$ cat config.mk
export PLATFORM = ihp-sg13g2
export DESIGN_NAME = perf_counter_bank_flat
export DESIGN_NICKNAME = d
export VERILOG_FILES = /design/src/rtl/perf_pkg.sv /design/src/rtl/perf_counter_bank_if.sv /design/src/rtl/perf_counter_cell.sv /design/src/rtl/perf_counter_bank.sv /design/src/flat_wrapper.sv
export SDC_FILE = /design/constraint.sdc
export NUM_CORES = 2
export LEC_CHECK = 0
export BUFFER_PORTS_ARGS = -buffer_cell sg13g2_buf_2
export CORE_MARGIN = 24
export CORE_UTILIZATION = 50
export CTS_CLUSTER_DIAMETER = 50
export DETAILED_ROUTE_END_ITERATION = 6
export GPL_TIMING_DRIVEN = 0
export PLACE_DENSITY = 0.68
export SLEW_MARGIN = 20
export SYNTH_ARGS = -nofsm -noshare
export SYNTH_HDL_FRONTEND = slang
export SYNTH_SLANG_ARGS = --single-unit
$ cat constraint.sdc
create_clock -name clk -period 1.62 [get_ports clk]
set_input_delay 0.081 -clock clk [delete_from_list [all_inputs] [get_ports clk]]
set_output_delay 0.081 -clock clk [all_outputs]
set_load 0.01 [all_outputs]
$ cat src/rtl/perf_pkg.sv
// Shared types for the performance counter bank: event indices, read-source select
// and counter word.
package perf_pkg;

  typedef enum logic [4:0] {
    EV_CYCLE    = 5'd0,
    EV_STALL    = 5'd1,
    EV_BUBBLE   = 5'd2,
    EV_L1I_HIT  = 5'd3,
    EV_L1I_MISS = 5'd4,
    EV_L1D_HIT  = 5'd5,
    EV_L1D_MISS = 5'd6,
    EV_L2_HIT   = 5'd7,
    EV_L2_MISS  = 5'd8,
    EV_BR       = 5'd9,
    EV_BR_CORR  = 5'd10,
    EV_BTB_MISS = 5'd11
  } perf_ev_e;

  localparam int unsigned NUM_EV = 12;

  typedef enum logic {
    RdSrcLive = 1'b0,
    RdSrcSnap = 1'b1
  } rd_src_e;

  localparam int unsigned MAX_CNT_W = 64;

  // Widest supported counter; narrower banks use the low CNT_W bits.
  typedef logic [MAX_CNT_W-1:0] cnt_word_t;

endpackage

$ cat src/rtl/perf_counter_bank_if.sv
// Read port of the counter bank: request/select/source in, registered response out.
interface perf_counter_bank_if #(
  parameter int unsigned SEL_W = 5,
  parameter int unsigned CNT_W = 32
);
  import perf_pkg::*;

  logic             rd_req;
  logic [SEL_W-1:0] rd_sel;
  rd_src_e          rd_src;
  logic             rd_valid;
  logic [CNT_W-1:0] rd_data;
  logic             rd_err;

  modport master (
    output rd_req, rd_sel, rd_src,
    input  rd_valid, rd_data, rd_err
  );

  modport slave (
    input  rd_req, rd_sel, rd_src,
    output rd_valid, rd_data, rd_err
  );

endinterface

$ cat src/rtl/perf_counter_cell.sv
// One counter channel: increment adder with wrap/saturate, sticky overflow, clear and
// snapshot register.
module perf_counter_cell #(
  parameter int unsigned CNT_W    = 32,
  parameter int unsigned INC_W    = 2,
  parameter int unsigned SAT_MODE = 0
) (
  input  logic             clk,
  input  logic             rst,
  input  logic [INC_W-1:0] inc_i,
  input  logic             en_i,
  input  logic             clear_i,
  input  logic             snap_i,
  output logic [CNT_W-1:0] cnt_o,
  output logic [CNT_W-1:0] snap_o,
  output logic             ovf_o
);

  logic [CNT_W-1:0] cnt_q, cnt_d;
  logic [CNT_W-1:0] snap_q, snap_d;
  logic             ovf_q, ovf_d;
  logic [CNT_W:0]   sum;
  logic [CNT_W-1:0] upd;
  logic             carry;

  always_comb begin
    sum   = {1'b0, cnt_q} + (CNT_W + 1)'(inc_i);
    carry = en_i & sum[CNT_W];
    if (!en_i) begin
      upd = cnt_q;
    end else if (carry && (SAT_MODE != 0)) begin
      upd = '1;
    end else begin
      upd = sum[CNT_W-1:0];
    end

    cnt_d = upd;
    ovf_d = ovf_q | carry;
    if (clear_i) begin
      cnt_d = '0;
      ovf_d = 1'b0;
    end

    // Snapshot sees the post-increment value even when a clear lands in the same cycle.
    snap_d = snap_i ? upd : snap_q;
  end

  always_ff @(posedge clk or negedge rst) begin
    if (!rst) begin
      cnt_q  <= '0;
      snap_q <= '0;
      ovf_q  <= 1'b0;
    end else begin
      cnt_q  <= cnt_d;
      snap_q <= snap_d;
      ovf_q  <= ovf_d;
    end
  end

  assign cnt_o  = cnt_q;
  assign snap_o = snap_q;
  assign ovf_o  = ovf_q;

endmodule

$ cat src/rtl/perf_counter_bank.sv
// Parametrised bank of event counters with snapshot bank and a registered read port.
module perf_counter_bank
  import perf_pkg::*;
#(
  parameter int unsigned NUM_CNT  = 24,
  parameter int unsigned CNT_W    = 32,
  parameter int unsigned INC_W    = 2,
  parameter int unsigned SAT_MODE = 0,
  parameter int unsigned SEL_W    = (NUM_CNT > 1) ? $clog2(NUM_CNT) : 1
) (
  input  logic                     clk,
  input  logic                     rst,
  input  logic [NUM_CNT*INC_W-1:0] inc_i,
  input  logic                     en_i,
  input  logic                     clear_i,
  input  logic                     snap_i,
  perf_counter_bank_if.slave       rd_if,
  output logic [NUM_CNT-1:0]       ovf_o,
  output logic                     snap_valid_o
);

  logic [CNT_W-1:0] cnt_arr  [NUM_CNT];
  logic [CNT_W-1:0] snap_arr [NUM_CNT];

  for (genvar k = 0; k < NUM_CNT; k++) begin : g_cell
    perf_counter_cell #(
      .CNT_W    (CNT_W),
      .INC_W    (INC_W),
      .SAT_MODE (SAT_MODE)
    ) u_cell (
      .clk     (clk),
      .rst     (rst),
      .inc_i   (inc_i[k*INC_W +: INC_W]),
      .en_i    (en_i),
      .clear_i (clear_i),
      .snap_i  (snap_i),
      .cnt_o   (cnt_arr[k]),
      .snap_o  (snap_arr[k]),
      .ovf_o   (ovf_o[k])
    );
  end

  logic             snap_valid_q, snap_valid_d;
  logic             rd_valid_q, rd_valid_d;
  logic [CNT_W-1:0] rd_data_q, rd_data_d;
  logic             rd_err_q, rd_err_d;

  always_comb begin
    snap_valid_d = snap_valid_q | snap_i;
    rd_valid_d   = rd_if.rd_req;
    rd_data_d    = rd_data_q;
    rd_err_d     = 1'b0;
    if (rd_if.rd_req) begin
      if (int'(rd_if.rd_sel) >= int'(NUM_CNT)) begin
        rd_data_d = '0;
        rd_err_d  = 1'b1;
      end else if (rd_if.rd_src == RdSrcSnap) begin
        rd_data_d = snap_arr[rd_if.rd_sel];
      end else begin
        rd_data_d = cnt_arr[rd_if.rd_sel];
      end
    end
  end

  always_ff @(posedge clk or negedge rst) begin
    if (!rst) begin
      snap_valid_q <= 1'b0;
      rd_valid_q   <= 1'b0;
      rd_data_q    <= '0;
      rd_err_q     <= 1'b0;
    end else begin
      snap_valid_q <= snap_valid_d;
      rd_valid_q   <= rd_valid_d;
      rd_data_q    <= rd_data_d;
      rd_err_q     <= rd_err_d;
    end
  end

  assign snap_valid_o   = snap_valid_q;
  assign rd_if.rd_valid = rd_valid_q;
  assign rd_if.rd_data  = rd_data_q;
  assign rd_if.rd_err   = rd_err_q;

endmodule

$ cat src/flat_wrapper.sv
// flat-port wrapper written by rule: the top's interface ports become plain ports
module perf_counter_bank_flat import perf_pkg::*;
#(
  parameter int unsigned NUM_CNT  = 24,
  parameter int unsigned CNT_W    = 32,
  parameter int unsigned INC_W    = 2,
  parameter int unsigned SAT_MODE = 0,
  parameter int unsigned SEL_W    = (NUM_CNT > 1) ? $clog2(NUM_CNT) : 1
)
  (clk, rst, inc_i, en_i, clear_i, snap_i, ovf_o, snap_valid_o, rd_if_rd_req, rd_if_rd_sel, rd_if_rd_src, rd_if_rd_valid, rd_if_rd_data, rd_if_rd_err);
  perf_counter_bank_if #(.SEL_W(SEL_W), .CNT_W(CNT_W)) rd_if_i ();
  input  logic clk;
  input  logic rst;
  input  logic [NUM_CNT*INC_W-1:0] inc_i;
  input  logic en_i;
  input  logic clear_i;
  input  logic snap_i;
  output logic [NUM_CNT-1:0] ovf_o;
  output logic snap_valid_o;
  input wire logic [$bits(rd_if_i.rd_req)-1:0] rd_if_rd_req;
  input wire logic [$bits(rd_if_i.rd_sel)-1:0] rd_if_rd_sel;
  input wire logic [$bits(rd_if_i.rd_src)-1:0] rd_if_rd_src;
  output wire logic [$bits(rd_if_i.rd_valid)-1:0] rd_if_rd_valid;
  output wire logic [$bits(rd_if_i.rd_data)-1:0] rd_if_rd_data;
  output wire logic [$bits(rd_if_i.rd_err)-1:0] rd_if_rd_err;
  assign rd_if_i.rd_req = rd_if_rd_req;
  assign rd_if_i.rd_sel = rd_if_rd_sel;
  assign rd_if_i.rd_src = rd_if_rd_src;
  assign rd_if_rd_valid = rd_if_i.rd_valid;
  assign rd_if_rd_data = rd_if_i.rd_data;
  assign rd_if_rd_err = rd_if_i.rd_err;
  perf_counter_bank #(.NUM_CNT(NUM_CNT), .CNT_W(CNT_W), .INC_W(INC_W), .SAT_MODE(SAT_MODE), .SEL_W(SEL_W)) u_core (.clk(clk), .rst(rst), .inc_i(inc_i), .en_i(en_i), .clear_i(clear_i), .snap_i(snap_i), .rd_if(rd_if_i), .ovf_o(ovf_o), .snap_valid_o(snap_valid_o));
endmodule
$ cat ihp-sg13g2_excerpts/config.mk
# Excerpt of ihp-sg13g2/config.mk
# The design's config.mk overrides what is set with ?=.
export DONT_USE_CELLS += \
sg13g2_lgcp_1 \
sg13g2_sighold \
sg13g2_slgcp_1 \
sg13g2_dfrbp_2
export MIN_ROUTING_LAYER    ?= Metal2
export MAX_ROUTING_LAYER    ?= Metal5
$ cat ihp-sg13g2_excerpts/tech.lef
# Excerpt of ihp-sg13g2/lef/sg13g2_tech.lef
LAYER Metal2
  TYPE ROUTING ;
  DIRECTION VERTICAL ;
  PITCH 0.48 ;
  WIDTH 0.20 ;
END Metal2
LAYER Metal3
  TYPE ROUTING ;
  DIRECTION HORIZONTAL ;
  PITCH 0.42 ;
  WIDTH 0.20 ;
END Metal3
LAYER Metal4
  TYPE ROUTING ;
  DIRECTION VERTICAL ;
  PITCH 0.48 ;
  WIDTH 0.20 ;
END Metal4
LAYER Metal5
  TYPE ROUTING ;
  DIRECTION HORIZONTAL ;
  PITCH 0.42 ;
  WIDTH 0.20 ;
END Metal5
# Excerpt of ihp-sg13g2/lef/sg13g2_stdcell.lef
SITE CoreSite
  CLASS CORE ;
  SIZE 0.48 BY 3.78 ;
END CoreSite
$ cat ihp-sg13g2_excerpts/setRC.tcl
# Excerpt of ihp-sg13g2/setRC.tcl
# kohm/um and pF/um, for estimates until the routed wires are extracted.
set_layer_rc -layer Metal2 -resistance 2.53519E-03 -capacitance 1.69121E-04
set_layer_rc -layer Metal3 -resistance 1.54329E-03 -capacitance 1.82832E-04
set_layer_rc -layer Metal4 -resistance 6.31424E-04 -capacitance 1.66454E-04
set_layer_rc -layer Metal5 -resistance 6.84051E-04 -capacitance 8.57431E-05
set_wire_rc -signal -resistance 2.07259E-03 -capacitance 1.73072E-04
set_wire_rc -clock -resistance 2.48603E-03 -capacitance 1.44812E-04
$ cat ihp-sg13g2_excerpts/cells.lib
/* Parts of the Liberty data used for synthesis and timing (excerpt, values as in the source). It
   holds, for a selection of cell families, the type with the most instances after synthesis. It
   also covers part of the worst setup path after layout. Some of that path's arcs have their delay
   table, with only the index points near the path's slews and loads. Where several tables fit an
   arc's edges, the slowest sets its delay; tables that set no delay on this path are left out.
   Other cells, attributes and tables are omitted. */
/* ihp-sg13g2/lib/sg13g2_stdcell_typ_1p20V_25C.lib */
library (sg13g2_stdcell_typ_1p20V_25C) {
  delay_model : table_lookup;
  capacitive_load_unit (1,pf);
  leakage_power_unit : "1pW";
  time_unit : "1ns";
  voltage_unit : "1V";
  nom_temperature : 25;
  nom_voltage : 1.2;
  operating_conditions (sg13g2_stdcell_typ_1p20V_25C) {
    process : 1;
    temperature : 25;
    voltage : 1.2;
  }
  lu_table_template (TIMING_DELAY_7x7ds1) {
    variable_1 : input_net_transition;
    variable_2 : total_output_net_capacitance;
  }
  cell (sg13g2_a21oi_1) {
    area : 9.072;
    cell_leakage_power : 114.477;
    pin (Y) {
      direction : "output";
      function : "!((A1*A2)+B1)";
      timing () {
        related_pin : "A2";
        timing_sense : negative_unate;
        timing_type : combinational;
        cell_rise (TIMING_DELAY_7x7ds1) {
          index_1 ("0.174, 0.3294, 0.6408");
          index_2 ("0.001, 0.0234");
          values ( \
            "0.100136, 0.247476", \
            "0.12236, 0.296557", \
            "0.149599, 0.375366" \
          );
        }
      }
    }
    pin (A1) {
      direction : "input";
      capacitance : 0.00301392;
    }
    pin (A2) {
      direction : "input";
      capacitance : 0.00304949;
    }
    pin (B1) {
      direction : "input";
      capacitance : 0.00287829;
    }
  }
  cell (sg13g2_a221oi_1) {
    area : 14.5152;
    pin (Y) {
      direction : "output";
      function : "!((A1*A2)+(B1*B2)+C1)";
      timing () {
        related_pin : "B1";
        timing_sense : negative_unate;
        timing_type : combinational;
        when : "(A1 * !A2 * B2 * !C1)";
        cell_rise (TIMING_DELAY_7x7ds1) {
          index_1 ("0.0186, 0.0966");
          index_2 ("0.0234, 0.039, 0.0648");
          values ( \
            "0.296232, 0.433787, 0.660945", \
            "0.32595, 0.464102, 0.691878" \
          );
        }
      }
    }
    pin (A1) {
      direction : "input";
      capacitance : 0.00296655;
    }
    pin (A2) {
      direction : "input";
      capacitance : 0.00300247;
    }
    pin (B1) {
      direction : "input";
      capacitance : 0.00292453;
    }
    pin (B2) {
      direction : "input";
      capacitance : 0.00302059;
    }
    pin (C1) {
      direction : "input";
      capacitance : 0.0028559;
    }
  }
  cell (sg13g2_buf_1) {
    area : 7.2576;
    cell_leakage_power : 110.317;
    pin (X) {
      direction : "output";
      function : "A";
    }
    pin (A) {
      direction : "input";
      capacitance : 0.00226339;
    }
  }
  cell (sg13g2_buf_2) {
    area : 9.072;
    pin (X) {
      direction : "output";
      function : "A";
      timing () {
        related_pin : "A";
        timing_sense : positive_unate;
        timing_type : combinational;
        cell_fall (TIMING_DELAY_7x7ds1) {
          index_1 ("0.0186, 0.0966");
          index_2 ("0.0468, 0.078, 0.1296");
          values ( \
            "0.122568, 0.157706, 0.215185", \
            "0.160149, 0.195372, 0.252816" \
          );
        }
      }
    }
    pin (A) {
      direction : "input";
      capacitance : 0.00261926;
    }
  }
  cell (sg13g2_buf_4) {
    area : 14.5152;
    pin (X) {
      direction : "output";
      function : "A";
      timing () {
        related_pin : "A";
        timing_sense : positive_unate;
        timing_type : combinational;
        cell_fall (TIMING_DELAY_7x7ds1) {
          index_1 ("0.0186, 0.0966, 0.174");
          index_2 ("0.001, 0.0936, 0.156");
          values ( \
            "0.0624446, 0.126646, 0.162059", \
            "0.0998451, 0.165055, 0.200625", \
            "0.124525, 0.191821, 0.227359" \
          );
        }
      }
    }
    pin (A) {
      direction : "input";
      capacitance : 0.00370215;
    }
  }
  cell (sg13g2_buf_8) {
    area : 23.5872;
    pin (X) {
      direction : "output";
      function : "A";
      timing () {
        related_pin : "A";
        timing_sense : positive_unate;
        timing_type : combinational;
        cell_fall (TIMING_DELAY_7x7ds1) {
          index_1 ("0.0186, 0.0966, 0.174");
          index_2 ("0.001, 0.1872");
          values ( \
            "0.0630408, 0.128584", \
            "0.100198, 0.166951", \
            "0.124937, 0.193854" \
          );
        }
      }
    }
    pin (A) {
      direction : "input";
      capacitance : 0.00856578;
    }
  }
  cell (sg13g2_dfrbpq_1) {
    area : 48.9888;
    cell_leakage_power : 510.516;
    pin (Q) {
      direction : "output";
      function : "IQ";
    }
    pin (CLK) {
      direction : "input";
      capacitance : 0.00276968;
    }
    pin (D) {
      direction : "input";
      capacitance : 0.00141962;
    }
    pin (RESET_B) {
      direction : "input";
      capacitance : 0.00508666;
    }
    ff (IQ,IQN) {
      clear : "RESET_B'";
      clocked_on : "CLK";
      next_state : "D";
    }
  }
  cell (sg13g2_nor2_1) {
    area : 7.2576;
    cell_leakage_power : 82.9235;
    pin (Y) {
      direction : "output";
      function : "!(A+B)";
    }
    pin (A) {
      direction : "input";
      capacitance : 0.00304068;
    }
    pin (B) {
      direction : "input";
      capacitance : 0.00291906;
    }
  }
  cell (sg13g2_nor2b_1) {
    area : 9.072;
    pin (Y) {
      direction : "output";
      function : "!(A+!B_N)";
      timing () {
        related_pin : "A";
        timing_sense : negative_unate;
        timing_type : combinational;
        cell_rise (TIMING_DELAY_7x7ds1) {
          index_1 ("0.0966, 0.174, 0.3294");
          index_2 ("0.001, 0.0234");
          values ( \
            "0.0582541, 0.20336", \
            "0.0706163, 0.236802", \
            "0.0874777, 0.29499" \
          );
        }
      }
    }
    pin (A) {
      direction : "input";
      capacitance : 0.00292348;
    }
    pin (B_N) {
      direction : "input";
      capacitance : 0.00226593;
    }
  }
  cell (sg13g2_o21ai_1) {
    area : 9.072;
    pin (Y) {
      direction : "output";
      function : "!((A1+A2)*B1)";
      timing () {
        related_pin : "B1";
        timing_sense : negative_unate;
        timing_type : combinational;
        when : "(!A1 * A2)";
        cell_fall (TIMING_DELAY_7x7ds1) {
          index_1 ("0.3294, 0.6408, 1.263");
          index_2 ("0.001, 0.0234");
          values ( \
            "0.0764785, 0.250706", \
            "0.0946925, 0.325776", \
            "0.116567, 0.429012" \
          );
        }
      }
    }
    pin (A1) {
      direction : "input";
      capacitance : 0.00337155;
    }
    pin (A2) {
      direction : "input";
      capacitance : 0.0033406;
    }
    pin (B1) {
      direction : "input";
      capacitance : 0.00320963;
    }
  }
}
# [Cells and area after synthesis, for the excerpt's cell types]
[synth_cells_by_type] cell_type="nor2_1" n=1783 total_area_um2=12940.3
[synth_cells_by_type] cell_type="dfrbpq_1" n=1595 total_area_um2=78137.1
[synth_cells_by_type] cell_type="buf_1" n=871 total_area_um2=6321.4
[synth_cells_by_type] cell_type="a21oi_1" n=819 total_area_um2=7430.0
[synth_cells_by_type] cell_type="buf_2" n=315 total_area_um2=2857.7
[synth_cells_by_type] cell_type="o21ai_1" n=121 total_area_um2=1097.7
[synth_cells_by_type] cell_type="buf_4" n=75 total_area_um2=1088.6
[synth_cells_by_type] cell_type="nor2b_1" n=26 total_area_um2=235.9
[synth_cells_by_type] cell_type="a221oi_1" n=21 total_area_um2=304.8
[synth_cells_by_type] cell_type="buf_8" n=17 total_area_um2=401.0
[synth_cells_by_type] cell_type="other types (28)" n=2860 total_area_um2=42785.7
[synth_cells_by_type] cell_type="total" n=8503 total_area_um2=153600.1

# [Slew, load and delay along the final worst setup path]
# Extracted parasitics: loads include the wires, and delays are computed at the effective capacitance, not at the whole load.
[layout_launch] path_kind="input to register" input_arrival_ns=0.0810
[layout_arcs] cell_type="buf_2" arc="A to X" edge_in_out="fall to fall" wire_delay_in_ns=0.0000 input_slew_ns=0.0001 load_cap_pF=0.0573 arc_delay_ns=0.1228
[layout_arcs] cell_type="buf_8" arc="A to X" edge_in_out="fall to fall" wire_delay_in_ns=0.0051 input_slew_ns=0.0971 load_cap_pF=0.0252 arc_delay_ns=0.1090
[layout_arcs] cell_type="buf_8" arc="A to X" edge_in_out="fall to fall" wire_delay_in_ns=0.0004 input_slew_ns=0.0271 load_cap_pF=0.1115 arc_delay_ns=0.1016
[layout_arcs] cell_type="buf_4" arc="A to X" edge_in_out="fall to fall" wire_delay_in_ns=0.0034 input_slew_ns=0.0586 load_cap_pF=0.0507 arc_delay_ns=0.1157
[layout_arcs] cell_type="buf_8" arc="A to X" edge_in_out="fall to fall" wire_delay_in_ns=0.0002 input_slew_ns=0.0530 load_cap_pF=0.1041 arc_delay_ns=0.1130
[layout_arcs] cell_type="buf_4" arc="A to X" edge_in_out="fall to fall" wire_delay_in_ns=0.0007 input_slew_ns=0.0555 load_cap_pF=0.0462 arc_delay_ns=0.1109
[layout_arcs] cell_type="buf_8" arc="A to X" edge_in_out="fall to fall" wire_delay_in_ns=0.0008 input_slew_ns=0.0494 load_cap_pF=0.1180 arc_delay_ns=0.1160
[layout_arcs] cell_type="buf_2" arc="A to X" edge_in_out="fall to fall" wire_delay_in_ns=0.0046 input_slew_ns=0.0615 load_cap_pF=0.0480 arc_delay_ns=0.1432
[layout_arcs] cell_type="buf_2" arc="A to X" edge_in_out="fall to fall" wire_delay_in_ns=0.0031 input_slew_ns=0.0827 load_cap_pF=0.0846 arc_delay_ns=0.1938
[layout_arcs] cell_type="nor2b_1" arc="A to Y" edge_in_out="fall to rise" wire_delay_in_ns=0.0019 input_slew_ns=0.1370 load_cap_pF=0.0044 arc_delay_ns=0.0884
[layout_arcs] cell_type="a21oi_1" arc="B1 to Y" edge_in_out="rise to fall" wire_delay_in_ns=0.0000 input_slew_ns=0.0737 load_cap_pF=0.0090 arc_delay_ns=0.0624
[layout_arcs] cell_type="a221oi_1" arc="B1 to Y" edge_in_out="fall to rise" wire_delay_in_ns=0.0001 input_slew_ns=0.0823 load_cap_pF=0.0464 arc_delay_ns=0.5224
[layout_arcs] cell_type="o21ai_1" arc="B1 to Y" edge_in_out="rise to fall" wire_delay_in_ns=0.0025 input_slew_ns=0.6235 load_cap_pF=0.0177 arc_delay_ns=0.2638
[layout_arcs] cell_type="a21oi_1" arc="A2 to Y" edge_in_out="fall to rise" wire_delay_in_ns=0.0004 input_slew_ns=0.2293 load_cap_pF=0.0025 arc_delay_ns=0.1186
[layout_capture] arrival_ns=2.2860 required_ns=1.9427 path_slack_ns=-0.3433

==> implementation parameters <==
Parameter                              Value

Worst setup path
  Critical Path Sink Type ... register
  Cell-by-cell trace of the critical path ... buf_2 -> buf_8 -> buf_8 -> buf_4 -> buf_8 -> buf_4 -> buf_8 -> buf_2 -> buf_2 -> nor2b_1 -> a21oi_1 -> a221oi_1 -> o21ai_1 -> a21oi_1
  Top fanout value on the critical path ... 8
  Register-to-register setup slack ... -0.18 ns
  Worst reg2reg path startpoint ... u_core.g_cell[23].u_cell.cnt_o[21]$_DFF_PN0_
  Required time reported for the critical path endpoint ... 1.94 ns
  Critical path class ... in2reg
  Number of buffer and inverter stages on the critical path ... 9
  Worst EP arrival ... 2.29 ns
  Slowest cell on the critical path ... sg13g2_a221oi_1
  Highest cell delay on the worst timing path ... 0.52 ns
  Kind of launch point of the worst setup path ... input pin
  Largest delay share family, worst path ... buffers and inverters
  Depth of the critical timing path with buffers and inverters included ... 14
  Most numerous cell on the critical path ... sg13g2_buf_8
  Logic depth of the worst register-to-register path ... 8
  Critical register-to-register path endpoint ... u_core.g_cell[23].u_cell.snap_o[31]$_DFFE_PN0P_

Detailed routing
  Total routed wire length on the Metal2 layer ... 215000 um
  Remaining routing DRC violations ... 0
  Metal4 layer wire length in the routed design ... 75300 um
  Antenna Violating Nets Remaining ... 0
  Vias ... 76500
  Drt first-iter violations ... 8826
  Drt wl/cell ... 54.8 um
  Wire length on Metal3 ... 235000 um
  Drt first pass iters ... 7
  Via count normalized by instance count ... 7.65
  Routed wire length ... 548000 um

Min path
  Hold Path Sink ... u_core.rd_if.rd_data[10]$_DFFE_PN0P_
  Path class of the lowest-slack min-delay path ... in2reg
  Hold path startpoint ... rd_if_rd_sel[4]
  Depth of the worst hold-timing path ... 6

Clocking
  Clock latency reported for the late side of the worst-skew pair ... 0.46 ns
  Number of clock buffers inserted by TritonCTS ... 339
  TritonCTS Sinks ... 1595
  Worst-path clk slew ... 0.02 ns
  Buffer levels on the longest clock path ... 4
  Clock tree root buffer cell ... sg13g2_buf_16
  TritonCTS clock tree ... done
  H-tree depth ... 6

Flow run
  Max-capacitance violation count ... 0

Die
  Core outline area ... 304000 um^2
  Number of I/O pins ... 119
  Effective utilization at floorplan ... 50.6%
  Die outline height ... 602 um
  Num rows ... 145
  Overall die width ... 602 um
  Number of tap cells added at floorplan ... 0
  Total Die Area ... 363000 um^2

Placed design
  RD Place Congestion ... 0.624
  Post-DP HPWL ... 432000 um
  Count of input and output buffers ... 87
  Pre-CTS setup slack ... -3.44 ns
  Placed Area ... 159000 um^2

Timing
  Worst slack on hold paths ... 0.205 ns
  Final Max Tran Viols ... 0
  Worst-Margin Slew ... 0.623 ns
  Worst Clk Skew ... 0.0252 ns
  Tcrit/Tclk final ... 121%
  RSZ-0062 raised after global routing ... yes
  # setup viols final ... 145
  Fin. Hold Viols ... 0
  Fmax achieved ... 0.509 GHz
  Fin worst setup slack ... -0.343 ns
  Pins over their fanout limit ... 1
  Tmin final ... 1.96 ns
  Worst slew margin ... 75.1%

Yosys
  Net Count, Synth ... 8563
  Yosys reg bits ... 1595
  Number of warnings issued by yosys ... 1
  Sequential share of the synthesized area ... 50.9%
  Mean post-synth cell area ... 18.1 um^2
  Post-synthesis cell count ... 8503
  Biggest area contributors in the synthesized netlist ... sg13g2_dfrbpq_1, sg13g2_mux4_1, sg13g2_nor2_1, sg13g2_a21oi_1, sg13g2_buf_1
  Synth top area share ... 50.9%
  Cell type with the largest total area after synthesis ... sg13g2_dfrbpq_1
  Number of distinct library cells after synthesis ... 38
  Post-synthesis instance area ... 154000 um^2

Layout
  Post-Layout Inst Area ... 185000 um^2
  Final cell utilization of the core ... 60.9%
  Final net count ... 9907
  Area growth from synthesis to layout ... 20.4%
  Fraction of final layout cells with drive strength greater than 1 ... 15.4%

Global route
  Number of antenna violations at the first check in global routing ... 9
  Global-route congestion overflow total ... 0
  Highest-utilization routing layer at the global route stage ... Metal2
  GRT Util Overall ... 18.7%
  Metal4 Resource Use GR ... 5.86%
  Number of global-route vias before repair ... 71300
  Largest net degree at the start of global routing ... 17
  Routing usage on Metal2 ... 38.3%
  First-pass GRT wire length ... 719000 um
  GR Layer Usage Metal3 ... 29.7%

Power and ir drop
  Largest voltage drop on the vdd net ... 12.6 mV
  Final total power ... 113 mW
  Total power density per cell area ... 613 nW/um^2
  Pleak ... 8900 nW

Status
  Failing checks ... fanout limit, setup timing
  Run status ... finished, violations left
through the flow:
stage | std cells | TNS (ns)
after floorplan | 8503 | 0
after detailed placement | 9274 | -1969.54
after global placement | 8590 | -
after CTS | 9899 | -2.07
after global routing | 9999 | -14.46
final | 10000 | -8.32
registers in the layout, summed over array words and instances (netlist names):
register,cells
u_core.g_cell.u_cell.cnt_o,768
u_core.g_cell.u_cell.snap_o,768
u_core.rd_if.rd_data,32
u_core.g_cell.u_cell.ovf_o,24
u_core.rd_if.rd_err,1
u_core.rd_if.rd_valid,1
u_core.snap_valid_o,1
cell families (layout without fill, tap and decap cells):
logic type	Yosys count	count (layout)	synth area share (%)
buffers and inverters	1412	2908	7.50
muxes	431	431	9.94
DFF	1595	1595	50.9
other	0	6	0
xor gates and xnor gates	791	791	7.47
AOI/OAI and AO/OA	1028	1028	6.26
and+or+nand+nor	3246	3246	18.0
final cells by class:
cell class / instances / area, um^2
clock buffers: 396 / 17200
multi-input cells: 5496 / 65100
fillers: 14400 / 119000
clock inverters: 97 / 711
inverters: 131 / 719
plain buffers: 1038 / 10100
flip-flops and latches: 1595 / 78400
diodes: 6 / 32.7
repair buffers: 1246 / 12700
report_power, final:
part	internal, mW	switching, mW
combinational	2.84	5.12
clock	34.3	15.3
sequential	55.0	0.821
layer usage:
layer / vias to the layer above / share of wire (%)
Metal5: - / 4.0
Metal2: 37200 / 39
Metal4: 770 / 14
Metal3: 5679 / 43
Metal1: 32900 / -
cell usage after synthesis (all sizes together):
master / number
nor4: 113
dfrbpq: 1595
or3: 10
nand2: 345
and2: 92
nor3: 144
a22oi: 40
mux4: 373
and3: 78
nor2: 1786
and4: 90
nand3b: 7
nand4: 183
or2: 36
mux2: 58
or4: 19
xnor2: 385
a21o: 25
nand2b: 87
buf: 1281
xor2: 406
a21oi: 821
nand3: 230
o21ai: 121
a221oi: 21
nor2b: 26
inv: 131
worst max-delay path by stage:
stage	start	endpoint	slack, ns
after CTS	u_core.g_cell[17].u_cell.cnt_o[13]$_DFF_PN0_	u_core.g_cell[17].u_cell.snap_o[31]$_DFFE_PN0P_	-0.11
after detailed placement	en_i	u_core.g_cell[13].u_cell.snap_o[1]$_DFFE_PN0P_	-3.44
after global routing	u_core.g_cell[23].u_cell.cnt_o[8]$_DFF_PN0_	u_core.g_cell[23].u_cell.snap_o[24]$_DFFE_PN0P_	-0.24
final	rd_if_rd_sel[2]	u_core.rd_if.rd_data[13]$_DFFE_PN0P_	-0.34
after floorplan	u_core.g_cell[1].u_cell.cnt_o[7]$_DFF_PN0_	u_core.g_cell[1].u_cell.snap_o[28]$_DFFE_PN0P_	0.18
after global placement	rst	u_core.g_cell[15].u_cell.cnt_o[18]$_DFF_PN0_	-18.92
tightest hold or removal path: cells and delay by family:
kind	cells	cell delay [ns]
and+or+nand+nor	3	0.23
buffers and inverters	2	0.19
AOI/OAI and AO/OA	1	0.10
repair_timing:
item | 4_1_cts | 5_1_grt
setup buffers | 188 | 246
hold endpoints to repair | 138 | 0
gates resized for setup | 663 | 340
endpoints found under the setup margin | 1069 | 546
pin swaps | 194 | 269
hold buffers | 58 | 0
layout by cell type, fill, tap and decap left out, drive strengths merged, types with 228 or more instances in the layout:
cell type / netlist / layout
buf: 1281 / 2622
inv: 131 / 228
xor2: 406 / 406
a21oi: 821 / 821
nor2: 1786 / 1786
dfrbpq: 1595 / 1595
xnor2: 385 / 385
mux4: 373 / 373
nand2: 345 / 345
nand3: 230 / 230
Power figures use the tool's default switching activity.
